The PDK used here is ASAP7 with modified .lib files: the timing, capacitance and power values were changed, while the .lef, .gds and wire RC files are unchanged. All results below are for the modified .lib, and differ from what the original PDK gives.

==> config.mk <==
export PLATFORM = asap7
export DESIGN_NAME = innerproduct_stream_flat
export DESIGN_NICKNAME = d
export VERILOG_FILES = /design/src/rtl/innerproduct_stream_if.sv /design/src/rtl/innerproduct_stream.sv /design/src/flat_wrapper.sv
export SDC_FILE = /design/constraint.sdc
export NUM_CORES = 2
export LEC_CHECK = 0
export ABC_AREA = 0
export BUFFER_PORTS_ARGS = -buffer_cell BUFx2_ASAP7_75t_R
export CAP_MARGIN = 20
export CORE_ASPECT_RATIO = 0.75
export CORE_UTILIZATION = 39
export CORNER = WC
export CTS_CLUSTER_SIZE = 8
export DETAILED_ROUTE_END_ITERATION = 7
export PLACE_DENSITY = 0.58
export SLEW_MARGIN = 20
export SYNTH_ARGS = -nofsm -noshare
export SYNTH_HDL_FRONTEND = slang
export SYNTH_SLANG_ARGS = --single-unit
export WC_NLDM_LIB_FILES = /design/modified/asap7sc7p5t_AO_RVT_SS_nldm_211120.lib /design/modified/asap7sc7p5t_INVBUF_RVT_SS_nldm_220122.lib /design/modified/asap7sc7p5t_OA_RVT_SS_nldm_211120.lib /design/modified/asap7sc7p5t_SIMPLE_RVT_SS_nldm_211120.lib /design/modified/asap7sc7p5t_SEQ_RVT_SS_nldm_220123.lib
==> constraint.sdc <==
# times in ps, capacitances in fF
create_clock -name clk -period 2940 [get_ports clk]
set_input_delay 294 -clock clk [delete_from_list [all_inputs] [get_ports clk]]
set_output_delay 294 -clock clk [all_outputs]
set_load 2 [all_outputs]
==> src/rtl/innerproduct_stream_if.sv <==
// Stream-side bundle for innerproduct_stream: theta write port, feature
// input stream and result output stream. The block uses the slave side.
interface innerproduct_stream_if #(
  parameter int DATA_W = 32,
  parameter int ADDR_W = 6
);
  logic              w_we;
  logic [ADDR_W-1:0] w_addr;
  logic [DATA_W-1:0] w_data;
  logic              w_busy;

  logic              s_valid;
  logic              s_ready;
  logic [DATA_W-1:0] s_data;
  logic              s_last;

  logic              m_valid;
  logic              m_ready;
  logic [DATA_W-1:0] m_data;
  logic              m_err;

  modport master (
    output w_we, w_addr, w_data,
    input  w_busy,
    output s_valid, s_data, s_last,
    input  s_ready,
    input  m_valid, m_data, m_err,
    output m_ready
  );

  modport slave (
    input  w_we, w_addr, w_data,
    output w_busy,
    input  s_valid, s_data, s_last,
    output s_ready,
    output m_valid, m_data, m_err,
    input  m_ready
  );
endinterface

==> src/rtl/innerproduct_stream.sv <==
// Streaming inner product: one feature per beat, h' = THETA0 + sum x[i]*theta[i]
// (i >= 1, modulo 2^DATA_W), with a runtime-writable theta register file and a
// valid/ready result port carrying a framing-error flag.
module innerproduct_stream #(
  parameter int                DATA_W    = 32,
  parameter int                N_FEAT    = 41,
  parameter int                ADDR_W    = 6,
  parameter logic [N_FEAT-1:0] SKIP_MASK = '0
) (
  input logic                   clk,
  input logic                   rst_n,
  innerproduct_stream_if.slave  bus
);

  localparam int IDX_W = $clog2(N_FEAT);

  typedef enum logic [1:0] {
    IDLE  = 2'd0,
    ACCUM = 2'd1,
    OUT   = 2'd2
  } state_t;

  state_t            r_state;
  state_t            w_state_nx;
  logic [IDX_W-1:0]  r_idx;
  logic [DATA_W-1:0] r_acc;
  logic [DATA_W-1:0] r_m_data;
  logic              r_m_err;
  logic              r_alive;
  logic [DATA_W-1:0] r_theta [N_FEAT];

  logic              w_s_ready;
  logic              w_busy_o;
  logic              w_m_valid;
  logic              w_fire;
  logic              w_last_idx;
  logic              w_skip;
  logic [DATA_W-1:0] w_theta;
  logic [DATA_W-1:0] w_term;
  logic [DATA_W-1:0] w_sum;

  // Unsigned product, keeping only the low DATA_W bits.
  function automatic logic [DATA_W-1:0] mul_trunc(input logic [DATA_W-1:0] a,
                                                  input logic [DATA_W-1:0] b);
    return DATA_W'(a * b);
  endfunction

  assign w_last_idx = (r_idx == IDX_W'(N_FEAT - 1));

  // Select theta and skip bit for the current feature index.
  always_comb begin
    w_theta = '0;
    w_skip  = 1'b0;
    for (int k = 0; k < N_FEAT; k++) begin
      if (r_idx == IDX_W'(k)) begin
        w_theta = r_theta[k];
        w_skip  = SKIP_MASK[k];
      end
    end
    w_term = w_skip ? '0 : mul_trunc(bus.s_data, w_theta);
    w_sum  = r_acc + w_term;
  end

  // Holds s_ready low until the first clock edge after reset release.
  always_ff @(posedge clk or negedge rst_n) begin
    if (!rst_n) r_alive <= 1'b0;
    else        r_alive <= 1'b1;
  end

  // State register.
  always_ff @(posedge clk or negedge rst_n) begin
    if (!rst_n) r_state <= IDLE;
    else        r_state <= w_state_nx;
  end

  // Next-state and handshake outputs.
  always_comb begin
    w_state_nx = r_state;
    w_s_ready  = 1'b0;
    w_busy_o   = 1'b1;
    w_m_valid  = 1'b0;
    w_fire     = 1'b0;
    case (r_state)
      IDLE: begin
        w_s_ready = r_alive;
        w_busy_o  = 1'b0;
        w_fire    = bus.s_valid && r_alive;
        if (w_fire) w_state_nx = bus.s_last ? OUT : ACCUM;
      end
      ACCUM: begin
        w_s_ready = r_alive;
        w_fire    = bus.s_valid && r_alive;
        if (w_fire && (bus.s_last || w_last_idx)) w_state_nx = OUT;
      end
      OUT: begin
        w_m_valid = 1'b1;
        if (bus.m_ready) w_state_nx = IDLE;
      end
      default: w_state_nx = IDLE;
    endcase
  end

  // Theta register file; writable only while idle, out-of-range writes drop.
  always_ff @(posedge clk or negedge rst_n) begin
    if (!rst_n) begin
      for (int k = 0; k < N_FEAT; k++) r_theta[k] <= '0;
    end else if (bus.w_we && (r_state == IDLE)) begin
      for (int k = 0; k < N_FEAT; k++) begin
        if (bus.w_addr == ADDR_W'(k)) r_theta[k] <= bus.w_data;
      end
    end
  end

  // Accumulator, feature index and result registers.
  always_ff @(posedge clk or negedge rst_n) begin
    if (!rst_n) begin
      r_idx    <= '0;
      r_acc    <= '0;
      r_m_data <= '0;
      r_m_err  <= 1'b0;
    end else begin
      case (r_state)
        IDLE: begin
          if (w_fire) begin
            // Bias slot: x[0] is consumed but only THETA0 enters the sum.
            r_acc <= r_theta[0];
            r_idx <= IDX_W'(1);
            if (bus.s_last) begin
              r_m_data <= r_theta[0];
              r_m_err  <= 1'b1;
            end
          end
        end
        ACCUM: begin
          if (w_fire) begin
            r_acc <= w_sum;
            r_idx <= r_idx + IDX_W'(1);
            if (bus.s_last || w_last_idx) begin
              r_m_data <= w_sum;
              r_m_err  <= (bus.s_last != w_last_idx);
            end
          end
        end
        OUT: begin
          if (bus.m_ready) r_idx <= '0;
        end
        default: r_idx <= '0;
      endcase
    end
  end

  assign bus.s_ready = w_s_ready;
  assign bus.w_busy  = w_busy_o;
  assign bus.m_valid = w_m_valid;
  assign bus.m_data  = r_m_data;
  assign bus.m_err   = r_m_err;

endmodule

==> src/flat_wrapper.sv <==
// flat-port wrapper written by rule: the top's interface ports become plain ports
module innerproduct_stream_flat 
#(
  parameter int                DATA_W    = 32,
  parameter int                N_FEAT    = 41,
  parameter int                ADDR_W    = 6,
  parameter logic [N_FEAT-1:0] SKIP_MASK = '0
)
  (clk, rst_n, bus_w_we, bus_w_addr, bus_w_data, bus_w_busy, bus_s_valid, bus_s_data, bus_s_last, bus_s_ready, bus_m_valid, bus_m_data, bus_m_err, bus_m_ready);
  innerproduct_stream_if #(.DATA_W(DATA_W), .ADDR_W(ADDR_W)) bus_i ();
  input logic clk;
  input logic rst_n;
  input wire logic [$bits(bus_i.w_we)-1:0] bus_w_we;
  input wire logic [$bits(bus_i.w_addr)-1:0] bus_w_addr;
  input wire logic [$bits(bus_i.w_data)-1:0] bus_w_data;
  output wire logic [$bits(bus_i.w_busy)-1:0] bus_w_busy;
  input wire logic [$bits(bus_i.s_valid)-1:0] bus_s_valid;
  input wire logic [$bits(bus_i.s_data)-1:0] bus_s_data;
  input wire logic [$bits(bus_i.s_last)-1:0] bus_s_last;
  output wire logic [$bits(bus_i.s_ready)-1:0] bus_s_ready;
  output wire logic [$bits(bus_i.m_valid)-1:0] bus_m_valid;
  output wire logic [$bits(bus_i.m_data)-1:0] bus_m_data;
  output wire logic [$bits(bus_i.m_err)-1:0] bus_m_err;
  input wire logic [$bits(bus_i.m_ready)-1:0] bus_m_ready;
  assign bus_i.w_we = bus_w_we;
  assign bus_i.w_addr = bus_w_addr;
  assign bus_i.w_data = bus_w_data;
  assign bus_w_busy = bus_i.w_busy;
  assign bus_i.s_valid = bus_s_valid;
  assign bus_i.s_data = bus_s_data;
  assign bus_i.s_last = bus_s_last;
  assign bus_s_ready = bus_i.s_ready;
  assign bus_m_valid = bus_i.m_valid;
  assign bus_m_data = bus_i.m_data;
  assign bus_m_err = bus_i.m_err;
  assign bus_i.m_ready = bus_m_ready;
  innerproduct_stream #(.DATA_W(DATA_W), .N_FEAT(N_FEAT), .ADDR_W(ADDR_W), .SKIP_MASK(SKIP_MASK)) u_core (.clk(clk), .rst_n(rst_n), .bus(bus_i));
endmodule
==> asap7_excerpts/config.mk <==
# From asap7/config.mk (excerpt)
# The design's config.mk overrides what is set with ?=.
export DONT_USE_CELLS          = *x1p*_ASAP7* *xp*_ASAP7*
export DONT_USE_CELLS          += SDF* ICG*
export MIN_ROUTING_LAYER       ?= M2
export MIN_CLK_ROUTING_LAYER   ?= M4
export MAX_ROUTING_LAYER       ?= M7
==> asap7_excerpts/tech.lef <==
# From asap7/lef/asap7_tech_1x_201209.lef (excerpt)
LAYER M1
  TYPE ROUTING ;
  DIRECTION VERTICAL ;
  PITCH 0.036 ;
  WIDTH 0.018 ;
END M1
LAYER M2
  TYPE ROUTING ;
  DIRECTION HORIZONTAL ;
  WIDTH 0.018 ;
  PITCH 0.045 0.036 ;
END M2
LAYER M3
  TYPE ROUTING ;
  DIRECTION VERTICAL ;
  PITCH 0.036 ;
  WIDTH 0.018 ;
END M3
LAYER M4
  TYPE ROUTING ;
  DIRECTION HORIZONTAL ;
  PITCH 0.048 ;
  WIDTH 0.024 ;
END M4
LAYER M5
  TYPE ROUTING ;
  DIRECTION VERTICAL ;
  PITCH 0.048 ;
  WIDTH 0.024 ;
END M5
LAYER M6
  TYPE ROUTING ;
  DIRECTION HORIZONTAL ;
  PITCH 0.064 ;
  WIDTH 0.032 ;
END M6
LAYER M7
  TYPE ROUTING ;
  DIRECTION VERTICAL ;
  PITCH 0.064 ;
  WIDTH 0.032 ;
  TYPE ROUTING ;
  DIRECTION VERTICAL ;
END M7
# From asap7/lef/asap7sc7p5t_28_R_1x_220121a.lef (excerpt)
SITE asap7sc7p5t
  CLASS CORE ;
  SIZE 0.054 BY 0.270 ;
END asap7sc7p5t
==> asap7_excerpts/setRC.tcl <==
# From asap7/setRC.tcl (excerpt)
# Resistance in kohm and capacitance in fF, per um of wire. Final timing uses extracted values instead.
set_layer_rc -layer M2 -resistance 4.62311E-02 -capacitance 1.84542E-01
set_layer_rc -layer M3 -resistance 3.63251E-02 -capacitance 1.53955E-01
set_layer_rc -layer M4 -resistance 2.03083E-02 -capacitance 1.89434E-01
set_layer_rc -layer M5 -resistance 1.93005E-02 -capacitance 1.71593E-01
set_layer_rc -layer M6 -resistance 1.18619E-02 -capacitance 1.76146E-01
set_layer_rc -layer M7 -resistance 1.25311E-02 -capacitance 1.47030E-01
set_wire_rc -signal -resistance 3.23151E-02 -capacitance 1.73323E-01
set_wire_rc -clock -resistance 5.13971E-02 -capacitance 1.44549E-01
==> asap7_excerpts/modified/cells.lib <==
/* Modified .lib (not the original ASAP7 values) */
/* Excerpt of the modified library that the flow read. Cells: for some kinds of gate, the type with
   the most total area after synthesis. Some cells of the worst setup path after synthesis are
   included. Delay tables are given for some arcs of that path, cut to the rows and columns near its
   slews and loads. Where several tables fit an arc's edges, the slowest sets its delay; tables that
   set no delay on this path are left out. Further tables are examples, with their first few index
   points only. Units and nominal conditions, the same in each file, are given once. Everything else
   is left out. */
/* /design/modified/asap7sc7p5t_AO_RVT_SS_nldm_211120.lib (modified) */
library (asap7sc7p5t_AO_RVT_SS_nldm_211120) {
  delay_model : table_lookup;
  capacitive_load_unit (1,ff);
  leakage_power_unit : "1pW";
  time_unit : "1ps";
  voltage_unit : "1V";
  nom_voltage : 0.63;
  lu_table_template (delay_template_7x7_x1) {
    variable_1 : input_net_transition;
    variable_2 : total_output_net_capacitance;
  }
  power_lut_template (power_template_7x7_x1) {
    variable_1 : input_transition_time;
    variable_2 : total_output_net_capacitance;
  }
  cell (AO21x1_ASAP7_75t_R) {
    area : 0.08748;
    leakage_power () {
      value : 2760.34;
    }
    pin (Y) {
      direction : output;
      function : "(A1 * A2) + (B)";
      internal_power () {
        related_pin : "B";
        when : "(!A1 * !A2)";
        rise_power (power_template_7x7_x1) {
          index_1 ("5, 10");
          index_2 ("0.72, 1.44");
          values ( \
            "0.154401, 0.159466", \
            "0.149929, 0.15519" \
          );
        }
      }
    }
    pin (A1) {
      direction : input;
      capacitance : 0.499071;
      rise_capacitance : 0.499071;
      fall_capacitance : 0.491848;
    }
    pin (A2) {
      direction : input;
      capacitance : 0.512404;
      rise_capacitance : 0.512174;
      fall_capacitance : 0.512404;
    }
    pin (B) {
      direction : input;
      capacitance : 0.513267;
      rise_capacitance : 0.509581;
      fall_capacitance : 0.513267;
    }
  }
  cell (AO22x1_ASAP7_75t_R) {
    area : 0.13122;
    pin (Y) {
      direction : output;
      function : "(A1 * A2) + (B1 * B2)";
      timing () {
        related_pin : "B1";
        timing_sense : positive_unate;
        timing_type : combinational;
        when : "(!A1 * A2 * B2)";
        cell_fall (delay_template_7x7_x1) {
          index_1 ("10, 20, 40");
          index_2 ("0.72, 1.44");
          values ( \
            "33.5871, 37.9835", \
            "36.0689, 40.4824", \
            "41.6329, 46.0691" \
          );
        }
      }
    }
    pin (A1) {
      direction : input;
      capacitance : 0.336993;
      rise_capacitance : 0.336993;
      fall_capacitance : 0.335636;
    }
    pin (A2) {
      direction : input;
      capacitance : 0.369259;
      rise_capacitance : 0.366955;
      fall_capacitance : 0.369259;
    }
    pin (B1) {
      direction : input;
      capacitance : 0.358716;
      rise_capacitance : 0.358716;
      fall_capacitance : 0.354075;
    }
    pin (B2) {
      direction : input;
      capacitance : 0.38352;
      rise_capacitance : 0.38352;
      fall_capacitance : 0.383342;
    }
  }
}
/* /design/modified/asap7sc7p5t_INVBUF_RVT_SS_nldm_220122.lib (modified) */
library (asap7sc7p5t_INVBUF_RVT_SS_nldm_211120) {
  lu_table_template (delay_template_7x7_x1) {
    variable_1 : input_net_transition;
    variable_2 : total_output_net_capacitance;
  }
  cell (BUFx2_ASAP7_75t_R) {
    area : 0.0729;
    leakage_power () {
      value : 3470.06;
    }
    pin (Y) {
      direction : output;
      function : "A";
      timing () {
        related_pin : "A";
        timing_sense : positive_unate;
        timing_type : combinational;
        cell_fall (delay_template_7x7_x1) {
          index_1 ("20, 40, 80, 160");
          index_2 ("5.76, 11.52");
          values ( \
            "26.3942, 34.8053", \
            "30.4583, 38.7822", \
            "37.2491, 45.706", \
            "46.2212, 54.8959" \
          );
        }
      }
    }
    pin (A) {
      direction : input;
      capacitance : 0.63819;
      rise_capacitance : 0.63819;
      fall_capacitance : 0.638033;
    }
  }
  cell (INVx1_ASAP7_75t_R) {
    area : 0.04374;
    leakage_power () {
      value : 1704.25;
    }
    pin (Y) {
      direction : output;
      function : "!A";
      timing () {
        related_pin : "A";
        timing_sense : negative_unate;
        timing_type : combinational;
        cell_rise (delay_template_7x7_x1) {
          index_1 ("5, 10");
          index_2 ("0.72, 1.44, 2.88");
          values ( \
            "5.96162, 8.77398, 14.3272", \
            "7.0233, 9.85506, 15.4147" \
          );
        }
      }
    }
    pin (A) {
      direction : input;
      capacitance : 0.677156;
      rise_capacitance : 0.677156;
      fall_capacitance : 0.676391;
    }
  }
}
/* /design/modified/asap7sc7p5t_OA_RVT_SS_nldm_211120.lib (modified) */
library (asap7sc7p5t_OA_RVT_SS_nldm_211120) {
  lu_table_template (delay_template_7x7_x1) {
    variable_1 : input_net_transition;
    variable_2 : total_output_net_capacitance;
  }
  cell (OA211x2_ASAP7_75t_R) {
    area : 0.11664;
    pin (Y) {
      direction : output;
      function : "(A1 * B * C) + (A2 * B * C)";
      timing () {
        related_pin : "C";
        timing_sense : positive_unate;
        timing_type : combinational;
        when : "(A1 * A2 * B)";
        cell_fall (delay_template_7x7_x1) {
          index_1 ("5, 10, 20");
          index_2 ("1.44, 2.88");
          values ( \
            "41.4807, 46.2165", \
            "42.6669, 47.3782", \
            "45.1919, 49.9109" \
          );
        }
      }
    }
    pin (A1) {
      direction : input;
      capacitance : 0.552072;
      rise_capacitance : 0.549066;
      fall_capacitance : 0.552072;
    }
    pin (A2) {
      direction : input;
      capacitance : 0.587312;
      rise_capacitance : 0.587312;
      fall_capacitance : 0.586763;
    }
    pin (B) {
      direction : input;
      capacitance : 0.445229;
      rise_capacitance : 0.445229;
      fall_capacitance : 0.439121;
    }
    pin (C) {
      direction : input;
      capacitance : 0.45769;
      rise_capacitance : 0.45769;
      fall_capacitance : 0.449288;
    }
  }
  cell (OA21x2_ASAP7_75t_R) {
    area : 0.10206;
    leakage_power () {
      value : 4841.62;
    }
    pin (Y) {
      direction : output;
      function : "(A1 * B) + (A2 * B)";
    }
    pin (A1) {
      direction : input;
      capacitance : 0.625866;
      rise_capacitance : 0.620164;
      fall_capacitance : 0.625866;
    }
    pin (A2) {
      direction : input;
      capacitance : 0.662367;
      rise_capacitance : 0.662367;
      fall_capacitance : 0.661417;
    }
    pin (B) {
      direction : input;
      capacitance : 0.648562;
      rise_capacitance : 0.648562;
      fall_capacitance : 0.641167;
    }
  }
}
/* /design/modified/asap7sc7p5t_SIMPLE_RVT_SS_nldm_211120.lib (modified) */
library (asap7sc7p5t_SIMPLE_RVT_SS_nldm_211120) {
  lu_table_template (delay_template_7x7_x1) {
    variable_1 : input_net_transition;
    variable_2 : total_output_net_capacitance;
  }
  power_lut_template (power_template_7x7_x1) {
    variable_1 : input_transition_time;
    variable_2 : total_output_net_capacitance;
  }
  cell (AND2x2_ASAP7_75t_R) {
    area : 0.08748;
    leakage_power () {
      value : 5533.23;
    }
    pin (Y) {
      direction : output;
      function : "(A * B)";
    }
    pin (A) {
      direction : input;
      capacitance : 0.465396;
      rise_capacitance : 0.465396;
      fall_capacitance : 0.45464;
    }
    pin (B) {
      direction : input;
      capacitance : 0.510004;
      rise_capacitance : 0.509484;
      fall_capacitance : 0.510004;
    }
  }
  cell (AND5x1_ASAP7_75t_R) {
    area : 0.11664;
    pin (Y) {
      direction : output;
      function : "(A * B * C * D * E)";
      timing () {
        related_pin : "C";
        timing_sense : positive_unate;
        timing_type : combinational;
        cell_fall (delay_template_7x7_x1) {
          index_1 ("10, 20, 40");
          index_2 ("5.76, 11.52, 23.04");
          values ( \
            "59.4494, 88.3628, 145.881", \
            "63.1149, 92.047, 149.558", \
            "70.6132, 99.5495, 157.152" \
          );
        }
      }
    }
    pin (A) {
      direction : input;
      capacitance : 0.500265;
      rise_capacitance : 0.498448;
      fall_capacitance : 0.500265;
    }
    pin (B) {
      direction : input;
      capacitance : 0.450409;
      rise_capacitance : 0.450409;
      fall_capacitance : 0.440572;
    }
    pin (C) {
      direction : input;
      capacitance : 0.449032;
      rise_capacitance : 0.449032;
      fall_capacitance : 0.43744;
    }
    pin (D) {
      direction : input;
      capacitance : 0.448733;
      rise_capacitance : 0.448733;
      fall_capacitance : 0.437785;
    }
    pin (E) {
      direction : input;
      capacitance : 0.488274;
      rise_capacitance : 0.488274;
      fall_capacitance : 0.47494;
    }
  }
  cell (FAx1_ASAP7_75t_R) {
    area : 0.20412;
    leakage_power () {
      value : 4052.44;
    }
    pin (CON) {
      direction : output;
      function : "(!A * !B) + (!A * !CI) + (!B * !CI)";
      timing () {
        related_pin : "A";
        timing_sense : negative_unate;
        timing_type : combinational;
        cell_rise (delay_template_7x7_x1) {
          index_1 ("5, 10, 20");
          index_2 ("0.72, 1.44, 2.88");
          values ( \
            "22.3486, 29.4981, 43.677", \
            "23.654, 30.8254, 45.0383", \
            "25.9599, 33.1568, 47.3564" \
          );
        }
      }
    }
    pin (SN) {
      direction : output;
      function : "(A * B * !CI) + (A * !B * CI) + (!A * B * CI) + (!A * !B * !CI)";
    }
    pin (A) {
      direction : input;
      capacitance : 2.30355;
      rise_capacitance : 2.30355;
      fall_capacitance : 2.29902;
    }
    pin (B) {
      direction : input;
      capacitance : 2.52048;
      rise_capacitance : 2.51909;
      fall_capacitance : 2.52048;
    }
    pin (CI) {
      direction : input;
      capacitance : 1.91266;
      rise_capacitance : 1.90636;
      fall_capacitance : 1.91266;
    }
  }
  cell (NAND2x1_ASAP7_75t_R) {
    area : 0.08748;
    leakage_power () {
      value : 2457.96;
    }
    pin (Y) {
      direction : output;
      function : "(!A) + (!B)";
      timing () {
        related_pin : "A";
        timing_sense : negative_unate;
        timing_type : combinational;
        cell_fall (delay_template_7x7_x1) {
          index_1 ("20, 40, 80, 160");
          index_2 ("1.44, 2.88");
          values ( \
            "14.8472, 20.0953", \
            "18.3922, 24.3616", \
            "23.5716, 30.8985", \
            "30.0428, 39.9465" \
          );
        }
      }
    }
    pin (A) {
      direction : input;
      capacitance : 1.27636;
      rise_capacitance : 1.27636;
      fall_capacitance : 1.23154;
    }
    pin (B) {
      direction : input;
      capacitance : 1.27573;
      rise_capacitance : 1.27561;
      fall_capacitance : 1.27573;
    }
  }
  cell (NOR2x1_ASAP7_75t_R) {
    area : 0.08748;
    leakage_power () {
      value : 2705.06;
    }
    pin (Y) {
      direction : output;
      function : "(!A * !B)";
      timing () {
        related_pin : "A";
        timing_sense : negative_unate;
        timing_type : combinational;
        cell_rise (delay_template_7x7_x1) {
          index_1 ("5, 10, 20");
          index_2 ("0.72, 1.44");
          values ( \
            "8.22737, 10.9709", \
            "9.19031, 11.9542", \
            "10.8573, 13.6419" \
          );
        }
      }
      internal_power () {
        related_pin : "B";
        rise_power (power_template_7x7_x1) {
          index_1 ("5, 10, 20");
          index_2 ("0.72, 1.44");
          values ( \
            "0.265013, 0.26887", \
            "0.257908, 0.262534", \
            "0.252176, 0.255939" \
          );
        }
      }
    }
    pin (A) {
      direction : input;
      capacitance : 1.31629;
      rise_capacitance : 1.27833;
      fall_capacitance : 1.31629;
    }
    pin (B) {
      direction : input;
      capacitance : 1.33792;
      rise_capacitance : 1.33792;
      fall_capacitance : 1.3355;
    }
  }
  cell (OR2x2_ASAP7_75t_R) {
    area : 0.08748;
    leakage_power () {
      value : 2812.29;
    }
    pin (Y) {
      direction : output;
      function : "(A) + (B)";
    }
    pin (A) {
      direction : input;
      capacitance : 0.581832;
      rise_capacitance : 0.571511;
      fall_capacitance : 0.581832;
    }
    pin (B) {
      direction : input;
      capacitance : 0.59879;
      rise_capacitance : 0.59879;
      fall_capacitance : 0.597552;
    }
  }
  cell (OR4x1_ASAP7_75t_R) {
    area : 0.10206;
    pin (Y) {
      direction : output;
      function : "(A) + (B) + (C) + (D)";
      timing () {
        related_pin : "C";
        timing_sense : positive_unate;
        timing_type : combinational;
        cell_fall (delay_template_7x7_x1) {
          index_1 ("10, 20, 40, 80");
          index_2 ("2.88, 5.76, 11.52");
          values ( \
            "71.7763, 88.1653, 117.14", \
            "73.604, 89.9905, 118.999", \
            "76.9989, 93.3701, 122.356", \
            "83.4354, 99.9296, 128.975" \
          );
        }
      }
    }
    pin (A) {
      direction : input;
      capacitance : 0.681405;
      rise_capacitance : 0.681405;
      fall_capacitance : 0.677939;
    }
    pin (B) {
      direction : input;
      capacitance : 0.627152;
      rise_capacitance : 0.619282;
      fall_capacitance : 0.627152;
    }
    pin (C) {
      direction : input;
      capacitance : 0.622199;
      rise_capacitance : 0.612475;
      fall_capacitance : 0.622199;
    }
    pin (D) {
      direction : input;
      capacitance : 0.645684;
      rise_capacitance : 0.633808;
      fall_capacitance : 0.645684;
    }
  }
  cell (TIEHIx1_ASAP7_75t_R) {
    area : 0.04374;
    leakage_power () {
      value : 1.59121;
    }
    pin (H) {
      direction : output;
      function : "1";
    }
  }
  cell (XNOR2x2_ASAP7_75t_R) {
    area : 0.16038;
    leakage_power () {
      value : 5018.34;
    }
    pin (Y) {
      direction : output;
      function : "(A * B) + (!A * !B)";
      timing () {
        related_pin : "B";
        timing_sense : negative_unate;
        timing_type : combinational;
        when : "!A";
        cell_fall (delay_template_7x7_x1) {
          index_1 ("10, 20");
          index_2 ("1.44, 2.88");
          values ( \
            "40.7575, 45.0767", \
            "43.0827, 47.3931" \
          );
        }
      }
    }
    pin (A) {
      direction : input;
      capacitance : 1.17285;
      rise_capacitance : 1.17179;
      fall_capacitance : 1.17285;
    }
    pin (B) {
      direction : input;
      capacitance : 1.11643;
      rise_capacitance : 1.11643;
      fall_capacitance : 1.00574;
    }
  }
}
/* /design/modified/asap7sc7p5t_SEQ_RVT_SS_nldm_220123.lib (modified) */
library (asap7sc7p5t_SEQ_RVT_SS_nldm_220123) {
  lu_table_template (delay_template_7x7) {
    variable_1 : input_net_transition;
    variable_2 : total_output_net_capacitance;
  }
  power_lut_template (passive_power_template_7x1) {
    variable_1 : input_transition_time;
  }
  cell (DFFASRHQNx1_ASAP7_75t_R) {
    area : 0.37908;
    leakage_power () {
      value : 7768.52;
    }
    pin (QN) {
      direction : output;
      function : "IQN";
      timing () {
        related_pin : "CLK";
        timing_sense : non_unate;
        timing_type : rising_edge;
        cell_rise (delay_template_7x7) {
          index_1 ("5, 10, 20");
          index_2 ("2.88, 5.76");
          values ( \
            "71.7981, 88.3109", \
            "73.1691, 89.6813", \
            "75.9277, 92.4401" \
          );
        }
      }
    }
    pin (CLK) {
      direction : input;
      capacitance : 0.520778;
      rise_capacitance : 0.520778;
      fall_capacitance : 0.520075;
      internal_power () {
        when : "(!D * !RESETN * !SETN * !QN)";
        rise_power (passive_power_template_7x1) {
          index_1 ("5, 10");
          values ( \
            "0.384205, 0.38136" \
          );
        }
      }
    }
    pin (D) {
      direction : input;
      capacitance : 0.633373;
      rise_capacitance : 0.633373;
      fall_capacitance : 0.626032;
    }
    pin (RESETN) {
      direction : input;
      capacitance : 0.84483;
      rise_capacitance : 0.84483;
      fall_capacitance : 0.841279;
    }
    pin (SETN) {
      direction : input;
      capacitance : 1.23169;
      rise_capacitance : 1.23169;
      fall_capacitance : 1.23108;
    }
    ff (IQN,IQNN) {
      clear : "!SETN";
      clocked_on : "CLK";
      next_state : "!D";
      preset : "!RESETN";
    }
  }
}
# results with the modified .lib
## Word-level counts from Yosys, hierarchy flattened

Index checks and enable logic that the tools add are counted.

- Output and inout port bits: 36
- Register bits after elaboration: 1386
- Logic and storage cells: 261
- Input bits: 76

- $mul: 1
- Eq/ne operators: 90
- Multiplexer cells: 67
- Reduce and logical (&&, ||, !) cells: 54
- Add/subtract/negate cells: 2

Operators with widths:

| kind | count |
|---|---|
| $mux W32 | 47 |
| $eq A6 B5 Y1 const B | 32 |
| $pmux W32 S2 | 2 |
| $eq A6 B6 Y1 const B | 18 |
| $eq A6 B4 Y1 const B | 16 |
| $reduce_and A2 Y1 | 41 |
| $eq A6 B3 Y1 const B | 8 |
| $add A32 B32 Y32 | 1 |
| $mul A32 B32 Y32 | 1 |
| $eq A6 B2 Y1 const B | 4 |
| $mux W6 | 3 |
| $pmux W6 S3 | 1 |
| $eq A6 B1 Y1 const B | 2 |
| $logic_not A6 Y1 | 2 |
| $ne A2 B1 Y1 const B | 5 |
| $reduce_and A3 Y1 | 3 |
| $mux W1 | 8 |
| $mux W2 | 4 |
| $add A6 B1 Y6 const B | 1 |
| $pmux W2 S3 | 1 |
| $reduce_and A5 Y1 | 1 |
| $ne A2 B2 Y1 const B | 2 |
| $logic_and A1 B1 Y1 | 3 |
| $eq A2 B1 Y1 const B | 1 |
| 7 further kinds | 7 |

## Depth between registers and ports, before layout

- Depth in word-level cells: 47
- Gate-level depth with buffers: 59
- Depth with buffers taken out: 54

## Worst setup path before layout

Ideal clock, no wire load.

- Path type: register to register
- Start: register u_core.r_idx[3]
- End: register u_core.r_acc[31]
- Setup slack: 794.0 ps
- Setup time: 28.2 ps
- Required time: 2911.8 ps
- Clock period less this slack: 2146.0 ps
- Arrival: 2117.8 ps
- Path buffers: 5
- Cell stages (with the launch flop): 53
- Path through: DFFASRHQNx1 > NAND2x1 > BUFx2 > OR4x1 > BUFx2 > BUFx2 > OA221x2 > AO22x1 > AO32x1 > OA211x2 > OA211x2 > AND5x1 > AO221x1 > AO221x1 > AO32x1 > AO22x1 > AO22x1 > OA211x2 > (+17 left out) > XOR2x2 > XNOR2x2 > XNOR2x2 > XNOR2x2 > XNOR2x2 > XNOR2x2 > XNOR2x2 > XNOR2x2 > XNOR2x2 > XNOR2x1 > XNOR2x2 > XNOR2x2 > XNOR2x2 > XNOR2x2 > XNOR2x1 > XOR2x1 > NAND2x1 > AOI22x1

- Longest elaborated chain between the ends: 46
- Elaborated cells between the ends (all ways): 86
- Those cells by class: 1 x add/sub; 1 x mul; 40 x eq/ne; 43 x mux; 1 x reduce/logical

RTL lines:

| element | line | text |
|---|---|---|
| start, declared | innerproduct_stream.sv:25 | `logic [IDX_W-1:0] r_idx;` |
| start signal, assigned | innerproduct_stream.sv:137 | `r_idx <= r_idx + IDX_W'(1);` |
| $logic_not A6 Y1 | innerproduct_stream.sv:55 | `if (r_idx == IDX_W'(k)) begin` |
| $mux W32 (40 in a row) | innerproduct_stream.sv:55 |  |
| $mux W32 * | innerproduct_stream.sv:55 |  |
| $mul A32 B32 Y32 * | innerproduct_stream.sv:45 | `return DATA_W'(a * b);` |
| $add A32 B32 Y32 * | innerproduct_stream.sv:61 | `w_sum = r_acc + w_term;` |
| $mux W32 * | innerproduct_stream.sv:135 | `if (w_fire) begin` |
| $pmux W32 S2 * | innerproduct_stream.sv:122 | `case (r_state)` |
| end signal, assigned | innerproduct_stream.sv:126 | `r_acc <= r_theta[0];` |
| end signal, assigned | innerproduct_stream.sv:136 | `r_acc <= w_sum;` |
| end, declared | innerproduct_stream.sv:26 | `logic [DATA_W-1:0] r_acc;` |

Mark *: on every way between the ends. The rest lies on a longest branch, timed or not. The select of a mux whose other input is x is not followed.
A chain may end at the register's enable or synchronous reset.

## Worst setup path after layout

- Start: register u_core.r_idx[3]
- End: register u_core.r_m_data[31], in the netlist u_core.bus.m_data[31]

- Longest elaborated chain between the ends: 47
- Elaborated cells between the ends (all ways): 90
- Those cells by class: 1 x add/sub; 1 x mul; 41 x eq/ne; 44 x mux; 3 x reduce/logical

RTL lines:

| element | line | text |
|---|---|---|
| $logic_not A6 Y1 | innerproduct_stream.sv:55 |  |
| $mux W32 (41 in a row) | innerproduct_stream.sv:55 |  |
| $mul A32 B32 Y32 | innerproduct_stream.sv:45 |  |
| $add A32 B32 Y32 | innerproduct_stream.sv:61 |  |
| $mux W32 | innerproduct_stream.sv:138 | `if (bus.s_last \|\| w_last_idx) begin` |
| $mux W32 | innerproduct_stream.sv:135 |  |
| $pmux W32 S2 | innerproduct_stream.sv:122 |  |
| end signal, assigned | innerproduct_stream.sv:129 | `r_m_data <= r_theta[0];` |
| end signal, assigned | innerproduct_stream.sv:139 | `r_m_data <= w_sum;` |
| end, declared | innerproduct_stream.sv:27 | `logic [DATA_W-1:0] r_m_data;` |

Parallel ways exist; a longest one is shown, timed or not. The select of a mux whose other input is x is not followed.

## The excerpt's cells in the synthesized netlist

Instances and area:

| library cell | count | total area (um2) |
|---|---|---|
| DFFASRHQNx1 | 1386 | 525.405 |
| AO21x1 | 1465 | 128.158 |
| NOR2x1 | 1434 | 125.446 |
| FAx1 | 423 | 86.343 |
| BUFx2 | 707 | 51.540 |
| AND2x2 | 526 | 46.014 |
| INVx1 | 654 | 28.606 |
| OR2x2 | 276 | 24.144 |
| XNOR2x2 | 144 | 23.095 |
| OA21x2 | 222 | 22.657 |
| OA211x2 | 152 | 17.729 |
| NAND2x1 | 181 | 15.834 |
| AO22x1 | 52 | 6.823 |
| AND5x1 | 51 | 5.949 |
| OR4x1 | 39 | 3.980 |
| TIEHIx1 | 1 | 0.044 |
| types not in the excerpt (30) | 773 | 102.672 |
| total | 8486 | 1214.441 |

## Worst setup path after synthesis, arc by arc

Ideal clock, no wire load.

- Path type: register to register
- Launch clock arrival: 0.0 ps

Arcs:

| library cell | timing arc | edge in and out | slew at the input (ps) | load capacitance (fF) | arc delay (ps) | output arrival (ps) |
|---|---|---|---|---|---|---|
| DFFASRHQNx1 | CLK->QN | rise->rise | 0.0 | 4.68 | 80.7 | 80.7 |
| NAND2x1 | A->Y | rise->fall | 63.9 | 2.42 | 26.1 | 106.8 |
| BUFx2 | A->Y | fall->fall | 28.6 | 6.08 | 28.6 | 135.5 |
| OR4x1 | C->Y | fall->fall | 21.5 | 3.03 | 74.7 | 210.2 |
| BUFx2 | A->Y | fall->fall | 44.6 | 7.56 | 33.8 | 244.0 |
| BUFx2 | A->Y | fall->fall | 25.8 | 6.29 | 28.4 | 272.4 |
| OA221x2 | B1->Y | fall->fall | 22.1 | 0.35 | 35.5 | 307.8 |
| AO22x1 | B1->Y | fall->fall | 12.0 | 0.45 | 32.4 | 340.3 |
| AO32x1 | A1->Y | fall->fall | 13.4 | 0.45 | 35.3 | 375.6 |
| OA211x2 | C->Y | fall->fall | 14.0 | 0.45 | 40.4 | 416.0 |
| OA211x2 | C->Y | fall->fall | 14.6 | 0.44 | 40.5 | 456.5 |
| AND5x1 | C->Y | fall->fall | 14.5 | 0.43 | 34.4 | 490.9 |
| (+31 left out) | n/a | n/a | n/a | n/a | n/a | n/a |
| XNOR2x2 | A->Y | fall->rise | 13.5 | 1.12 | 34.3 | 1770.2 |
| XNOR2x2 | B->Y | rise->fall | 13.5 | 1.17 | 40.8 | 1811.0 |
| XNOR2x2 | A->Y | fall->rise | 13.5 | 1.80 | 36.2 | 1847.2 |
| XNOR2x1 | A->Y | rise->rise | 17.0 | 1.17 | 25.5 | 1872.7 |
| XNOR2x2 | A->Y | rise->fall | 22.5 | 1.17 | 42.9 | 1915.6 |
| XNOR2x2 | A->Y | fall->rise | 13.5 | 1.12 | 34.3 | 1949.9 |
| XNOR2x2 | B->Y | rise->fall | 13.5 | 1.17 | 40.8 | 1990.7 |
| XNOR2x2 | A->Y | fall->rise | 13.5 | 1.80 | 36.2 | 2026.9 |
| XNOR2x1 | A->Y | rise->rise | 17.0 | 1.84 | 27.6 | 2054.5 |
| XOR2x1 | B->Y | rise->rise | 29.5 | 1.28 | 28.6 | 2083.0 |
| NAND2x1 | B->Y | rise->fall | 23.8 | 1.74 | 16.2 | 2099.2 |
| AOI22x1 | B1->Y | fall->rise | 19.2 | 0.63 | 18.6 | 2117.8 |

- Arrival: 2117.8 ps
- Required time: 2911.9 ps
- Setup slack: 794.0 ps

# results with the modified .lib
==> flow_summary.yaml <==
timing:
  setup_viol: 0
  period_needed_ps: 2510
  hold_violations: 0
  slew_headroom_pct: 1.378
  slew_viol_final: 0
  rsz0062_at_grt: "false"
  finalCritPeriodShare_pct: 85.39
  max_freq_mhz: 398.3
  fin_setup_tns_ps: 0
  skew_ps: 14.96
  worst_slew_pin_slew_ps: 315.6
finish:
  drive_above_1_share_pct: 22.33
  nNetsFinal: 10168
  n_antenna_cell: 0
  num-fill-cells: 14562
  stdcell_count: 10212
  area.growth.synth_to_final_pct: 12.03
cts:
  cts_root_buf: "BUFx16f"
  clock_path_buffers: 4
  cts_setup_buffers: 0
  htreeDepth: 4
  clk_latency_ps: 104
  cts_resized: 0
  ctsHoldBuffers: 0
  cts_tree: "built"
  cts_buffers: 199
  clk_pin_slew_worst_paths_ps: 10
  cts_sinks: 1386
detailed_routing:
  viasPerCell: 8.404
  vias: 85824
  drt_pass1_iterations: 6
  first_iter_violations: 2605
  drc: 0
  postRouteAntennaNets: 0
  wl_per_cell_um: 3.391
  wl_um: 34620
worst_hold_path:
  min-delay-start: "u_core.bus.m_data[30]"
  whs_path_depth: 1
  whs_endpoint: "u_core.bus.m_data[30]"
  hp-class: "reg2reg"
global_route:
  grt_pass1_wl_um: 49490
  grt_remaining_overflow: 0
  grt.total_usage_pct: 12.08
  grt_pass1_vias: 74285
  grt_max_degree: 113
worst_setup_path:
  path_class: "reg2reg"
  r2r-end: "u_core.bus.m_data[31]"
  max_stage_delay_ps: 138
  ff2ff_path_depth: 49
  startpoint_type: "flop"
  rrSetupSlack_ps: 430
  crit_top_cell: "XNOR2x2"
  crit_arrival_ps: 2576
  worst_setup_path_end_kind: "flop"
  cp_max_fo: 25
  crit_path_top_delay_cell: "OR4x1"
  cp_data_required_time_ps: 3006
  r2r_start: "u_core.r_idx[3]"
outcome:
  outcome: "finished, final reports clean"
yosys:
  yosysTopAreaCell: "DFFASRHQNx1"
  synth_top_area_share_pct: 43.26
  synthTopCellsByArea: "DFFASRHQNx1 43%, AO21x1 11%, NOR2x1 10%"
  synthArstFlopShare_pct: 100.0
  netlist_area_um2: 1214
  synth_ff_type: "DFFASRHQNx1"
  syn_area_per_cell_um2: 0.1431
  ys_ff_latch: 1386
  ys_seq_area_share_pct: 43.26
  ys_types: 46
  synth_cells: 8486
  ys_warn_count: 1
placed_design:
  hpwlAfterDp_um: 22560
  dp.cells: 9973
  globalplace.congestion: 0.5863
  io_buffers: 111
flow_run:
  cap_violations: 0
floorplanning:
  io_pins: 112
  initial_utilization_pct: 39.26
  fp-row-count: 178
  core-area_um2: 3094
  die_w_um: 66.44
  die_h_um: 50.33
  die-area_um2: 3343
kinds of logic after synthesis:
kind of cell	after synthesis	synth area share (%)
buf+inv	1365	6.635
xor+xnor	232	3.070
simple gates	2719	19.87
flops	1386	43.26
other cells	1	0.003602
compound gates	2319	19.61
fa+ha+maj	464	7.553
critical path: cells and delay by family, from the launching register on:
family | cells | cell delay (ps)
flip-flops | 1 | 123
adder cells (fa/ha/maj) | 8 | 592
buffers and inverters | 5 | 177
XOR/XNOR | 16 | 580
AO/OA/AOI/OAI | 14 | 549
AND/OR/NAND/NOR | 6 | 401
sequential cells by signal, indices dropped and copies added (netlist names):
register           cells
u_core.bus.m_data     32
u_core.r_alive         1
u_core.bus.m_err       1
u_core.r_state         2
u_core.r_acc          32
u_core.r_idx           6
u_core.r_theta      1312
per-layer routing:
metal | GRT usage [%] | vias to the layer above | wire [µm]
M3 | 22.70 | 6555 | 15870
M1 | - | 27917 | -
M5 | 2.321 | 4 | 969
M2 | 31.14 | 50760 | 13450
M4 | 3.549 | 586 | 4330
M7 | 0 | - | 0
M6 | 0 | 2 | 5
layout by cell type, fill, tap and decap left out, types with 34 or more instances in the layout:
master and n:
BUFx2 201, AO221x1 55, AOI21x1 44, NAND2x1 181, OA21x2 222, MAJx2 41
AND3x1 95, XNOR2x2 144, OA211x2 152, AND2x2 526, DFFASRHQNx1 1386, OA222x2 58
AO21x1 1465, OR3x1 48, AND4x1 48, AO32x1 60, OAI21x1 34, NOR2x1 1434
INVx1 654, OA22x2 112, XOR2x2 83, OR4x1 39, BUFx24 204, AND5x1 51
BUFx5 47, TIEHIx1 1387, OR2x2 276, AO22x1 52, FAx1 423
worst max path at each step:
stage / startpoint / to / cells after the start
2_1_floorplan: u_core.r_idx[3] / u_core.r_acc[31] / 52
3_3_place_gp: u_core.r_idx[1] / u_core.bus.m_data[31] / 51
3_5_place_dp: u_core.r_idx[3] / u_core.bus.m_data[31] / 49
4_1_cts: u_core.r_idx[3] / u_core.bus.m_data[31] / 49
5_1_grt: u_core.r_idx[3] / u_core.r_acc[31] / 49
6_report: u_core.r_idx[3] / u_core.bus.m_data[31] / 49
per-stage QoR:
step / hold WS, ps / worst slack [ps] / util, % / instance area [µm²]
final: 68.98 / 429.6 / 43.98 / 1361
after global routing: 69.03 / 376.5 / 43.98 / 1361
after CTS: 67.44 / 441.6 / 43.62 / 1349
after detailed placement: 65.87 / 456.4 / 40.78 / 1262
after global placement: 66.82 / 461.7 / 40.77 / 1261
after floorplan: 59.67 / 794.0 / - / 1275
final cells by class:
class / instances / area (µm²) / area share, %
Timing Repair Buffer: 306 / 33.93 / 2.494
Tap cell: 536 / 15.63 / 1.149
Inverter: 655 / 28.66 / 2.107
Clock buffer: 204 / 86.98 / 6.393
Multi-Input combinational cell: 5734 / 608.4 / 44.72
Tie cell: 1387 / 60.67 / 4.459
Sequential cell: 1386 / 525.4 / 38.62
Clock inverter: 4 / 0.8311 / 0.06108
Yosys cell counts (all sizes together), types with 84 or more instances:
cell	number
INV	655
BUF	710
NAND2	181
AO21	1466
AND3	96
OA211	152
OA22	112
NOR2	1434
XOR2	84
FA	423
DFFASRHQN	1386
OR2	276
XNOR2	148
AND2	527
OA21	222
Power is left out: the tool's default activity adds up to more than one toggle a clock period on the data nets, which glitch-free logic cannot reach.
